===== config.mk =====
export PLATFORM = ihp-sg13g2
export DESIGN_NAME = shift_seq_ctrl
export DESIGN_NICKNAME = d
export VERILOG_FILES = /design/src/rtl/shift_seq_pkg.sv /design/src/rtl/shr8_dp.sv /design/src/rtl/shift_seq_ctrl.sv
export SDC_FILE = /design/constraint.sdc
export NUM_CORES = 1
export LEC_CHECK = 0
export BUFFER_PORTS_ARGS = -buffer_cell sg13g2_buf_2
export CAP_MARGIN = 20
export CORE_AREA = 30 30 112 115
export CTS_CLUSTER_DIAMETER = 150
export DETAILED_ROUTE_END_ITERATION = 7
export DIE_AREA = 0 0 142 145
export PLACE_DENSITY = 0.6
export SLEW_MARGIN = 5
export SYNTH_ARGS = -nofsm -noshare
export SYNTH_HDL_FRONTEND = slang
export SYNTH_HIERARCHICAL = 1
export SYNTH_SLANG_ARGS = --single-unit

===== constraint.sdc =====
create_clock -name clk -period 2.6 [get_ports clk]
set_input_delay 0.52 -clock clk [delete_from_list [all_inputs] [get_ports clk]]
set_output_delay 0.52 -clock clk [all_outputs]
set_load 0.02 [all_outputs]

===== src/rtl/shift_seq_pkg.sv =====
// Shared state encoding and shifter mode-select constants for the shift sequencer.
package shift_seq_pkg;

  typedef enum logic [1:0] {
    IDLE  = 2'd0,
    LOAD  = 2'd1,
    SHIFT = 2'd2,
    DONE  = 2'd3
  } state_t;

  localparam logic [1:0] SEL_LOAD = 2'b00;
  localparam logic [1:0] SEL_SHR3 = 2'b01;
  localparam logic [1:0] SEL_SHR2 = 2'b10;
  localparam logic [1:0] SEL_SHR1 = 2'b11;

endpackage


===== src/rtl/shr8_dp.sv =====
// 8-bit mode-select shifter: load, or logical right shift by 3/2/1 with zero fill.
// One op per cycle, result registered; no hold mode, so callers reload out to hold.
module shr8_dp
  import shift_seq_pkg::*;
(
  input  logic       clk,
  input  logic       rst,
  input  logic [1:0] sel,
  input  logic [7:0] din,
  output logic [7:0] dout
);

  always_ff @(posedge clk) begin
    if (rst) begin
      dout <= 8'h00;
    end else begin
      case (sel)
        SEL_LOAD: dout <= din;
        SEL_SHR3: dout <= dout >> 3;
        SEL_SHR2: dout <= dout >> 2;
        default:  dout <= dout >> 1;
      endcase
    end
  end

endmodule


===== src/rtl/shift_seq_ctrl.sv =====
// Loads one command into the shifter, then issues the greedy >>3/>>2/>>1 sequence; done pulses one cycle.
// Latency: done in the cycle after E(1+ceil(amt/3)); start outside IDLE is dropped, never queued.
module shift_seq_ctrl
  import shift_seq_pkg::*;
#(
  parameter int WIDTH = 8,
  parameter int AMT_W = 4
) (
  input  logic             clk,
  input  logic             rst,
  input  logic             start,
  input  logic [WIDTH-1:0] din,
  input  logic [AMT_W-1:0] amt,
  output logic             busy,
  output logic             done,
  output logic [WIDTH-1:0] dout,
  output logic [1:0]       sel,
  output logic [2:0]       steps
);

  localparam logic [AMT_W-1:0] AMT_MAX = AMT_W'(WIDTH);
  localparam logic [AMT_W-1:0] THREE   = AMT_W'(3);

  state_t           state, state_n;
  logic [WIDTH-1:0] din_q;
  logic [AMT_W-1:0] rem;
  logic [AMT_W-1:0] amt_clamped;
  logic [WIDTH-1:0] dp_in;

  assign amt_clamped = (amt > AMT_MAX) ? AMT_MAX : amt;

  // sel is decoded from state/rem only, so start never reaches the outputs combinationally.
  always_comb begin
    state_n = state;
    sel     = SEL_LOAD;
    dp_in   = dout;
    case (state)
      IDLE: begin
        if (start) state_n = LOAD;
      end
      LOAD: begin
        dp_in   = din_q;
        state_n = (rem != '0) ? SHIFT : DONE;
      end
      SHIFT: begin
        if (rem >= THREE)              sel = SEL_SHR3;
        else if (rem == AMT_W'(2))     sel = SEL_SHR2;
        else                           sel = SEL_SHR1;
        state_n = (rem > THREE) ? SHIFT : DONE;
      end
      default: begin
        state_n = IDLE;
      end
    endcase
  end

  always_ff @(posedge clk) begin
    if (rst) begin
      state <= IDLE;
      din_q <= '0;
      rem   <= '0;
      steps <= '0;
    end else begin
      state <= state_n;
      if (state == IDLE && start) begin
        din_q <= din;
        rem   <= amt_clamped;
        steps <= '0;
      end else if (state == SHIFT) begin
        rem   <= (rem >= THREE) ? rem - THREE : '0;
        steps <= steps + 3'd1;
      end
    end
  end

  assign busy = (state == LOAD) || (state == SHIFT);
  assign done = (state == DONE);

  shr8_dp u_dp (
    .clk  (clk),
    .rst  (rst),
    .sel  (sel),
    .din  (dp_in),
    .dout (dout)
  );

endmodule


# Word-level counts from Yosys, hierarchy flattened
# Index checks and enable logic that the tools add are counted.
[classes] add_sub_neg=2 mul=0 div=0 n_lt_le_gt_ge=3 eq_ne=8 n_shift=0 n_mux=13 n_bitwise=0 reduce_logical=7
[op_table] operator="$pmux W8 S3" count=1
[op_table] operator="$mux W4" count=4
[op_table] operator="$mux W8" count=1
[op_table] operator="$eq A2 B2 Y1 const B" count=3
[op_table] operator="$mux W2" count=3
[op_table] operator="$pmux W2 S3" count=1
[op_table] operator="$eq A2 B1 Y1 const B" count=2
[op_table] operator="$eq A4 B2 Y1 const B" count=1
[op_table] operator="$ge A4 B2 Y1 const B" count=1
[op_table] operator="$gt A4 B2 Y1 const B" count=1
[op_table] operator="$gt A4 B4 Y1 const B" count=1
[op_table] operator="$logic_not A2 Y1" count=2
[op_table] operator="$ne A2 B2 Y1 const B" count=2
[op_table] operator="$reduce_bool A4 Y1" count=1
[op_table] operator="$sub A4 B2 Y4 const B" count=1
[op_table] operator="$add A3 B1 Y3 const B" count=1
[op_table] operator="$mux W1" count=3
[op_table] operator="$reduce_bool A2 Y1" count=1
[op_table] operator="$reduce_or A2 Y1" count=1
[op_table] operator="$logic_and A1 B1 Y1" count=1
[op_table] operator="$logic_or A1 B1 Y1" count=1
[totals] reg_bits=25 latch_bits=0 ram_bits=0 rom_bits=0 in_bits=15 output_inout_bits=15 wordCells=38 memories=0

# Depth between registers and ports, before layout
# Gate-level depths: netlist (run 1).
[depth] ltp_word=6 depth_mapped=7

# Cells and area by module
# The synthesis (run 1) kept the hierarchy.
[modules_own_cells] mod="shift_seq_ctrl" instances=1 cells_each=111 area_each_um2=1812.5 seq_area_each_um2=832.8
[modules_own_cells] mod="shr8_dp" instances=1 cells_each=31 area_each_um2=800.2 seq_area_each_um2=391.9

# Least setup slack after synthesis (run 1)
# No wires, ideal clock.
[synth_path] kind="reg-to-reg" start="register state[1]" end="register u_dp.dout[0]" setup_ns=0.118 arrival_ns=1.054 path_slack_ns=1.428 path_stages_with_launch=7 n_path_buf=2 synth_period_minus_slack_ns=1.172 cell_sequence="dfrbpq_1 buf_16 nor2b_2 and3_1 buf_16 mux4_1 nor2b_1"
[synth_via] elab_chain_cells=4 word_cells_on_any_way=8
[synth_rtl] item="start, declared" line="shift_seq_ctrl.sv:24" rtl="state_t state, state_n;"
[synth_rtl] item="start signal, assigned" line="shift_seq_ctrl.sv:64" rtl="state <= state_n;"
[synth_rtl] item="$eq A2 B2 Y1 *" line="shift_seq_ctrl.sv:37" rtl="case (state)"
[synth_rtl] item="$mux W2 *" line="shift_seq_ctrl.sv:37"
[synth_rtl] item="net sel[1]" line="shift_seq_ctrl.sv:17" rtl="output logic [1:0] sel,"
[synth_rtl] item="$eq A2 B2 Y1, or another cell as far along" line="shr8_dp.sv:17" rtl="case (sel)"
[synth_rtl] item="$pmux W8 S3 or $ne A2 B2 Y1 (tied branches)"
[synth_rtl] item="end signal, assigned" line="shr8_dp.sv:18" rtl="SEL_LOAD: dout <= din;"
[synth_rtl] item="end signal, assigned" line="shr8_dp.sv:19" rtl="SEL_SHR3: dout <= dout >> 3;"
[synth_rtl] item="end signal, assigned" line="shr8_dp.sv:20" rtl="SEL_SHR2: dout <= dout >> 2;"
[synth_rtl] item="end, declared" line="shr8_dp.sv:10" rtl="output logic [7:0] dout"
# The timed path passes the listed nets; every way through them passes the cells marked *.
# A chain may end at the register's enable or synchronous reset.

# Worst setup path in the final report (run 1)
[layout_path] start="register state[1]" end="output sel[1]"
[layout_via] elab_chain_cells=2
[layout_rtl] item="$eq A2 B2 Y1" line="shift_seq_ctrl.sv:37"
[layout_rtl] item="$mux W2" line="shift_seq_ctrl.sv:37"
[layout_rtl] item="end, declared" line="shift_seq_ctrl.sv:17"
# No other way between the ends.

==> results of run 1 <==
## critical path, cell delays in order (launching register included)
cell and delay [ns]:
dfrbpq_1 0.21, buf_1 0.16, nor2b_2 0.19, and3_1 0.19, buf_2 0.13
## power breakdown
| part | switching (mW) | internal, mW |
|---|---|---|
| clock network | 0.0819 | 0.0745 |
| logic | 0.0892 | 0.0886 |
| registers | 0.0180 | 0.560 |
## layer usage
metal	track usage, %	part of all wire (%)	vias up
Metal2	8.732	56	473
Metal1	-	-	610
Metal3	5.432	43	14
Metal5	0	0	-
Metal4	0	1.4	0
## final cells by class
cell class	count	area (µm²)
clock buffers	5	72.58
multi-input cells	101	1159
tie cells	25	181.4
inverters	6	32.66
flip-flops and latches	25	1225
fillers	434	3770
repair buffers	38	328.4
clock inverters	3	16.33
## cells by family after synthesis
family,Yosys count,synth area share [%]
AO/OA/AOI/OAI,24,9.026
XOR/XNOR,3,1.667
buffers and inverters,14,8.195
flip-flops,25,46.88
multiplexers,15,14.31
other,2,0.5556
AND/OR/NAND/NOR,59,19.38
## path summary, 6_finish.rpt
kind | from | to | slack (ns) | cells past startpoint
worst max register to register | state[1] | u_dp/dout[2] | 1.13 | 6
worst min-delay path | din_q[2] | din_q[2] | 0.30 | 2
worst min register to register | din_q[2] | din_q[2] | 0.30 | 2
worst max-delay path | state[1] | sel[1] | 1.00 | 4
## through the flow
stage,power [mW],cells
2_1_floorplan,0.7415,165
3_3_place_gp,0.7593,195
3_5_place_dp,0.7644,195
4_1_cts,0.9213,203
5_1_grt,0.9577,203
6_report,0.9121,203
## state kept, by name, indices dropped and copies added, names as in the netlist
register and cells:
din_q 8, rem 4, state 2, steps 3, u_dp/dout 8
## cells in the mapped netlist
master    instances  area, µm²
tiehi             2      14.52
mux2_1            9      163.3
nand2_1          24      174.2
o21ai_1           4      36.29
and3_1            1      12.70
nand3_1           5      45.36
nor2b_1           7      63.50
nand2b_1          4      36.29
xor2_1            2      29.03
buf_1             2      14.52
and2_1            1      9.072
mux4_1            5      190.5
a22oi_1           1      10.85
xnor2_1           1      14.52
nor3_2            1      16.33
inv_1             6      32.66
mux2_2            1      19.96
buf_8             2      47.17
nor3_1            4      36.29
a21oi_1          16      145.2
a221oi_1          3      43.55
dfrbpq_1         25       1225
nor2b_2           2      25.40
buf_4             2      29.03
nor4_1            1      10.89
nor2_1            6      43.55
nand3b_1          1      12.70
or2_1             1      9.072
and2_2            1      10.89
buf_16            2      90.72
==> results.sh, run 1 <==
export IMPL_outcome="finished clean"
export IMPL_worst_pin_slew_ns=0.2447
export IMPL_final_cell_mix="buf_2 (29), dfrbpq_1 (25), tiehi (25)"
export IMPL_antennaDiodeCount=0
export IMPL_firstDrtPassIters=4
export IMPL_fin_util_pct=44.44
export IMPL_power_density_nw_per_um2=302.5
export IMPL_finClkSkew_ns=0.002261
export IMPL_setup_tns_ns=0
export IMPL_antenna_left=0
export IMPL_die_height_um=145
export IMPL_pin_count=30
export IMPL_period_needed_ns=1.599
export IMPL_slew_headroom_pct=90.24
export IMPL_finalSetupViolations=0
export IMPL_tap_cells=0
export IMPL_holdWs_ns=0.3037
export IMPL_routed_via_density=5.404
export IMPL_totalWireLength_um=4874
export IMPL_drv_fanout=0
export IMPL_design_area_um2=3016
export IMPL_dp_hpwl_um=4017
export IMPL_routedWlPerCell_um=24.01
export IMPL_dpl_worst_slack_ns=1.135
export IMPL_drive_gt1_share_pct=19.21
export IMPL_postCtsHoldBufs=0
export IMPL_cts_buffers=5
export IMPL_cts_max_path_buffers=2
export IMPL_initial_core_util_pct=38.50
export IMPL_dpl_cell_area_um2=2927
export IMPL_power_leakage_nw=242.3
export IMPL_slew_violations=0
export IMPL_placementRows=22
export IMPL_worst_ir_drop_vdd_mv=2.116
export IMPL_gp_congestion=0.5043
export IMPL_crit_type="reg2out"
export IMPL_netlist_area_um2=2613
export IMPL_clk_pin_slew_ns=0.05
export IMPL_overflow=0
export IMPL_critPathArrivalTime_ns=1.08
export IMPL_metal2_length_um=2730
export IMPL_synth_seq_cells=25
export IMPL_dr_first_iter_drc_count=46
export IMPL_vias=1097
export IMPL_die_width_um=142
export IMPL_wl_metal4_um=67
export IMPL_maxCapViolCount=0
export IMPL_ys_warnings_count=4
export IMPL_hold_class="reg2reg"
export IMPL_final_nets=217
export IMPL_cts_root_buf="buf_4"
export IMPL_cts_tree="done"
export IMPL_wl_metal3_um=2076
export IMPL_die_area_um2=20590
export IMPL_fmax_mhz=625.5
export IMPL_drc=0
export IMPL_grt_max_degree=9
export IMPL_synthCells=142
export IMPL_antenna_found_initial=0
export IMPL_worstPathRequired_ns=2.08
export IMPL_synth_avg_cell_area_um2=18.40
export IMPL_grt_usage_pct=3.462
export IMPL_clock_sinks=25
export IMPL_grt_setup_unrepaired="false"
export IMPL_post_route_period_util_pct=61.49
export IMPL_core_area_um2=6786
export IMPL_cts_repair_resized=0
export IMPL_ys_seq_area_share_pct=46.88
export IMPL_hold_viol_final=0
export IMPL_synth_distinct_cells=30
export IMPL_fin_ws_ns=1.001
export IMPL_htree_levels=2
export IMPL_setup_worst_path_end_class="primary output"
export IMPL_grt_pass1_vias=1165
export IMPL_grt_pass1_wl_um=7898
export IMPL_place_port_buffers=29
export IMPL_syn_to_final_growth_pct=15.42
export IMPL_final_common_cell="buf_2"
export IMPL_clock_latency_ns=0.19
export IMPL_crit_fanout=7
export IMPL_cts_setup_buffers=0
export IMPL_startpoint_type="flip-flop"
No activity file was read; power rests on OpenSTA's default activity.
==> run 2, diff against run 1 <==
- clock period: 2.6 -> 1.5 ns (I/O delays scaled with it)
==> results.sh, run 2 (synthesis results as in run 1) <==
export IMPL_finalPower_mw=1.588
export IMPL_grt_setup_unrepaired="false"
export IMPL_drive_gt1_share_pct=20.59
export IMPL_setup_tns_ns=0
export IMPL_worst_pin_slew_ns=0.2183
export IMPL_rr_startpoint="state[1]"
export IMPL_period_needed_ns=1.330
export IMPL_grt_pass1_wl_um=7783
export IMPL_critPathArrivalTime_ns=1.03
export IMPL_top_regs="din_q (8), u_dp/dout (8), rem (4)"
export IMPL_place_port_buffers=29
export IMPL_startpoint="state[0]"
export IMPL_cts_tree="done"
export IMPL_r2r_cells=5
export IMPL_seqCellArea_um2=1225
export IMPL_clk_pin_slew_ns=0.05
export IMPL_die_height_um=145
export IMPL_pin_count=30
export IMPL_r2r_slack_ns=0.29
export IMPL_design_area_um2=3032
export IMPL_antenna_found_initial=0
export IMPL_dp_cells=196
export IMPL_cts_max_path_buffers=2
export IMPL_finalSetupViolations=0
export IMPL_maxUsedRoutingLayer="Metal4"
export IMPL_worst_ir_drop_vdd_mv=2.500
export IMPL_multi_input_area_um2=1165
export IMPL_setup_worst_path_end_class="primary output"
export IMPL_holdPathEnd="din_q[4]"
export IMPL_grt_pass1_vias=1180
export IMPL_worst_path_buf_inv=2
export IMPL_post_route_period_util_pct=88.64
export IMPL_hold_class="in2reg"
export IMPL_crit_fanout=6
export IMPL_routed_via_density=5.559
export IMPL_cts_buffers=5
export IMPL_core_area_um2=6786
export IMPL_dr_first_iter_drc_count=40
export IMPL_die_width_um=142
export IMPL_clock_sinks=25
export IMPL_slew_headroom_pct=91.30
export IMPL_power_density_nw_per_um2=523.8
export IMPL_initial_core_util_pct=38.50
export IMPL_fin_util_pct=44.68
export IMPL_tap_cells=0
export IMPL_htree_levels=2
export IMPL_overflow=0
export IMPL_hold_viol_final=0
export IMPL_postCtsHoldBufs=0
export IMPL_final_common_cell="buf_2"
export IMPL_final_nets=218
export IMPL_metal2_length_um=2825
export IMPL_dp_hpwl_um=4029
export IMPL_finClkSkew_ns=0.002053
export IMPL_clock_latency_ns=0.19
export IMPL_die_area_um2=20590
export IMPL_critPathTopFamily="buffers and inverters"
export IMPL_antenna_left=0
export IMPL_slowest_delay_ns=0.22
export IMPL_cts_setup_buffers=0
export IMPL_fmax_mhz=752.1
export IMPL_cts_repair_resized=0
export IMPL_power_leakage_nw=241.6
export IMPL_stdcell_count=204
export IMPL_maxCapViolCount=0
export IMPL_cts_root_buf="buf_4"
export IMPL_grt_usage_pct=3.429
export IMPL_worstPathRequired_ns=1.20
export IMPL_slew_violations=0
export IMPL_syn_to_final_growth_pct=16.04
export IMPL_wl_metal4_um=86
export IMPL_reg2reg_to="u_dp/dout[2]"
export IMPL_startpoint_type="flip-flop"
export IMPL_final_cell_mix="buf_2 (31), dfrbpq_1 (25), tiehi (25)"
export IMPL_path_cells="inv_1, nand2_1, a21oi_2, buf_2"
export IMPL_drc=0
export IMPL_outcome="finished clean"
export IMPL_min_delay_start="din[4]"
export IMPL_gp_congestion=0.5118
export IMPL_routedWlPerCell_um=24.27
export IMPL_firstDrtPassIters=4
export IMPL_drv_fanout=0
export IMPL_dpl_cell_area_um2=2938
export IMPL_totalWireLength_um=4951
export IMPL_crit_type="reg2out"
export IMPL_fillCellCount=441
export IMPL_placementRows=22
export IMPL_crit_slowest_cell="dfrbpq_1"
export IMPL_grt_max_degree=9
export IMPL_vias=1134
export IMPL_hold_depth=3
export IMPL_antennaDiodeCount=0
export IMPL_wl_metal3_um=2038
-- run 2: changes by cell type in the layout (fill, tap and decap cells not counted), sizes merged --
| cell | delta |
|---|---|
| buf | +1 |
-- run 2: area by class of cell --
class	count	area share [%]
multi-input combinational	101	38.42
tie	25	5.984
inverter	6	1.077
timing repair buffer	39	11.19
clock inverter	3	0.5386
sequential	25	40.40
clock buffer	5	2.394
-- run 2: worst reg2reg max path, stage by stage (launching register included) --
cell and delay (ns):
dfrbpq_1 0.21, nor2b_2 0.19, and3_1 0.17, buf_2 0.18, mux4_1 0.27, nor2b_1 0.07
-- run 2: power by group --
group          internal [mW]  switching (mW)
clock network          0.129           0.145
logic                  0.156           0.157
registers              0.970          0.0298
total                   1.26           0.333
-- run 2: how the worst max path moves through the flow --
stage / to / slack [ns] / cells past startpoint
2_1_floorplan: u_dp/dout[0] / 0.33 / 6
6_report: sel[0] / 0.17 / 4
3_5_place_dp: u_dp/dout[2] / 0.22 / 6
3_3_place_gp: u_dp/dout[3] / 0.28 / 6
5_1_grt: sel[0] / 0.07 / 4
4_1_cts: sel[0] / 0.04 / 4
-- run 2: per-stage QoR --
stage	setup WS, ns	hold WS, ns
5_1_grt	0.06839	0.2700
3_3_place_gp	0.2844	0.2938
6_report	0.1704	0.2733
2_1_floorplan	0.3281	0.2773
4_1_cts	0.04136	0.2675
3_5_place_dp	0.2175	0.2941
-- run 2: routing by layer --
metal   vias up  track usage (%)
Metal5        -                0
Metal4        0                0
Metal3       21            5.016
Metal2      504            9.099
Metal1      609                -
==> run 3, diff against run 2 <==
- PLACE_DENSITY: 0.6 -> 0.63
- clock period: 1.5 -> 1.1 ns (I/O delays scaled with it)
==> results.sh, run 3 (synthesis results as in run 1) <==
export IMPL_outcome="finished clean"
export IMPL_syn_to_final_growth_pct=23.54
export IMPL_drv_fanout=0
export IMPL_critPathArrivalTime_ns=0.82
export IMPL_grt_max_degree=9
export IMPL_period_needed_ns=1.042
export IMPL_slew_violations=0
export IMPL_gp_congestion=0.5103
export IMPL_finalSetupViolations=0
export IMPL_antenna_left=0
export IMPL_setup_worst_path_end_class="primary output"
export IMPL_dr_first_iter_drc_count=28
export IMPL_startpoint_type="flip-flop"
export IMPL_place_port_buffers=29
export IMPL_drive_gt1_share_pct=24.42
export IMPL_firstDrtPassIters=4
export IMPL_initial_core_util_pct=38.50
export IMPL_die_area_um2=20590
export IMPL_maxUsedRoutingLayer="Metal4"
export IMPL_hold_class="in2reg"
export IMPL_die_height_um=145
export IMPL_cts_buffers=5
export IMPL_placementRows=22
export IMPL_power_density_nw_per_um2=702.4
export IMPL_fillCellCount=422
export IMPL_dp_cells=205
export IMPL_die_width_um=142
export IMPL_core_area_um2=6786
export IMPL_wl_metal4_um=62
export IMPL_dpl_worst_slack_ns=0.07708
export IMPL_design_area_um2=3228
export IMPL_cts_max_path_buffers=2
export IMPL_metal2_length_um=2821
export IMPL_worstPathRequired_ns=0.88
export IMPL_crit_fanout=5
export IMPL_wl_metal3_um=2008
export IMPL_crit_type="reg2out"
export IMPL_post_route_period_util_pct=94.75
export IMPL_htree_levels=2
export IMPL_dp_hpwl_um=4030
export IMPL_worst_ir_drop_vdd_mv=4.982
export IMPL_clk_pin_slew_ns=0.05
export IMPL_clock_latency_ns=0.20
export IMPL_antennaDiodeCount=0
export IMPL_hold_viol_final=0
export IMPL_fmax_mhz=959.5
export IMPL_antenna_found_initial=0
export IMPL_overflow=0
export IMPL_power_leakage_nw=234.3
export IMPL_final_cell_mix="buf_2 (32), tiehi (25), nand2_1 (24)"
export IMPL_pin_count=30
export IMPL_cts_root_buf="buf_4"
export IMPL_fin_ws_ns=0.05778
export IMPL_totalWireLength_um=4892
export IMPL_grt_pass1_wl_um=7812
export IMPL_stdcell_count=217
export IMPL_worst_pin_slew_ns=0.1966
export IMPL_dpl_cell_area_um2=3028
export IMPL_top_regs="din_q (8), u_dp/dout (8), rem (4)"
export IMPL_final_nets=231
export IMPL_vias=1100
export IMPL_routed_via_density=5.069
export IMPL_clock_sinks=25
export IMPL_drc=0
export IMPL_postCtsHoldBufs=0
export IMPL_tap_cells=0
export IMPL_finClkSkew_ns=0.006889
export IMPL_grt_usage_pct=3.395
export IMPL_cts_tree="done"
export IMPL_maxCapViolCount=0
export IMPL_routedWlPerCell_um=22.54
export IMPL_grt_pass1_vias=1185
export IMPL_final_common_cell="buf_2"
export IMPL_slew_headroom_pct=92.16
export IMPL_holdWs_ns=0.1874
## run 3: per-layer routing
layer,GRT usage (%),vias to the layer above
Metal5,0,-
Metal4,0,0
Metal3,5.189,7
Metal1,-,641
Metal2,8.732,452
## run 3: worst paths after layout
kind | startpoint | end | slack (ns) | cells past startpoint
setup / recovery | state[1] | busy | 0.06 | 5
setup reg to reg | state[0] | u_dp/dout[3] | 0.07 | 6
hold reg to reg | din_q[6] | din_q[6] | 0.31 | 2
hold / removal | din[1] | din_q[1] | 0.19 | 3
## run 3: worst max-delay path, cell delays in order (launching register included)
cell      delay (ns)
dfrbpq_2        0.21
nand2b_1        0.11
buf_8           0.09
buf_8           0.07
nand2_1         0.05
buf_2           0.10
## run 3: final cells by class
type | count | area [µm²] | share of cell area (%)
Clock buffer | 5 | 72.58 | 2.248
Clock inverter | 3 | 16.33 | 0.5059
Inverter | 6 | 32.66 | 1.012
Multi-Input combinational cell | 101 | 1172 | 36.31
Sequential cell | 25 | 1228 | 38.06
Tie cell | 25 | 181.4 | 5.621
Timing Repair Buffer | 52 | 524.4 | 16.25
## run 3: power by group
part / switching, mW / internal, mW
Clock: 0.206 / 0.176
Combinational: 0.232 / 0.288
Sequential: 0.0395 / 1.32
## run 3: repair_timing
action,CTS,global route
setup buffers,1,3
gates cloned,0,0
setup endpoints to repair,2,6
pin swaps,0,1
resized for setup,7,1
## run 3: per-stage QoR
| stage | total power [mW] | setup TNS, ns | utilization [%] |
|---|---|---|---|
| after floorplan | 1.757 | -0.05015 | - |
| after global placement | 1.843 | 0 | 44.63 |
| after detailed placement | 1.844 | 0 | 44.63 |
| after CTS | 2.262 | 0 | 46.84 |
| after global routing | 2.370 | -0.006774 | 47.57 |
| final | 2.267 | 0 | 47.57 |
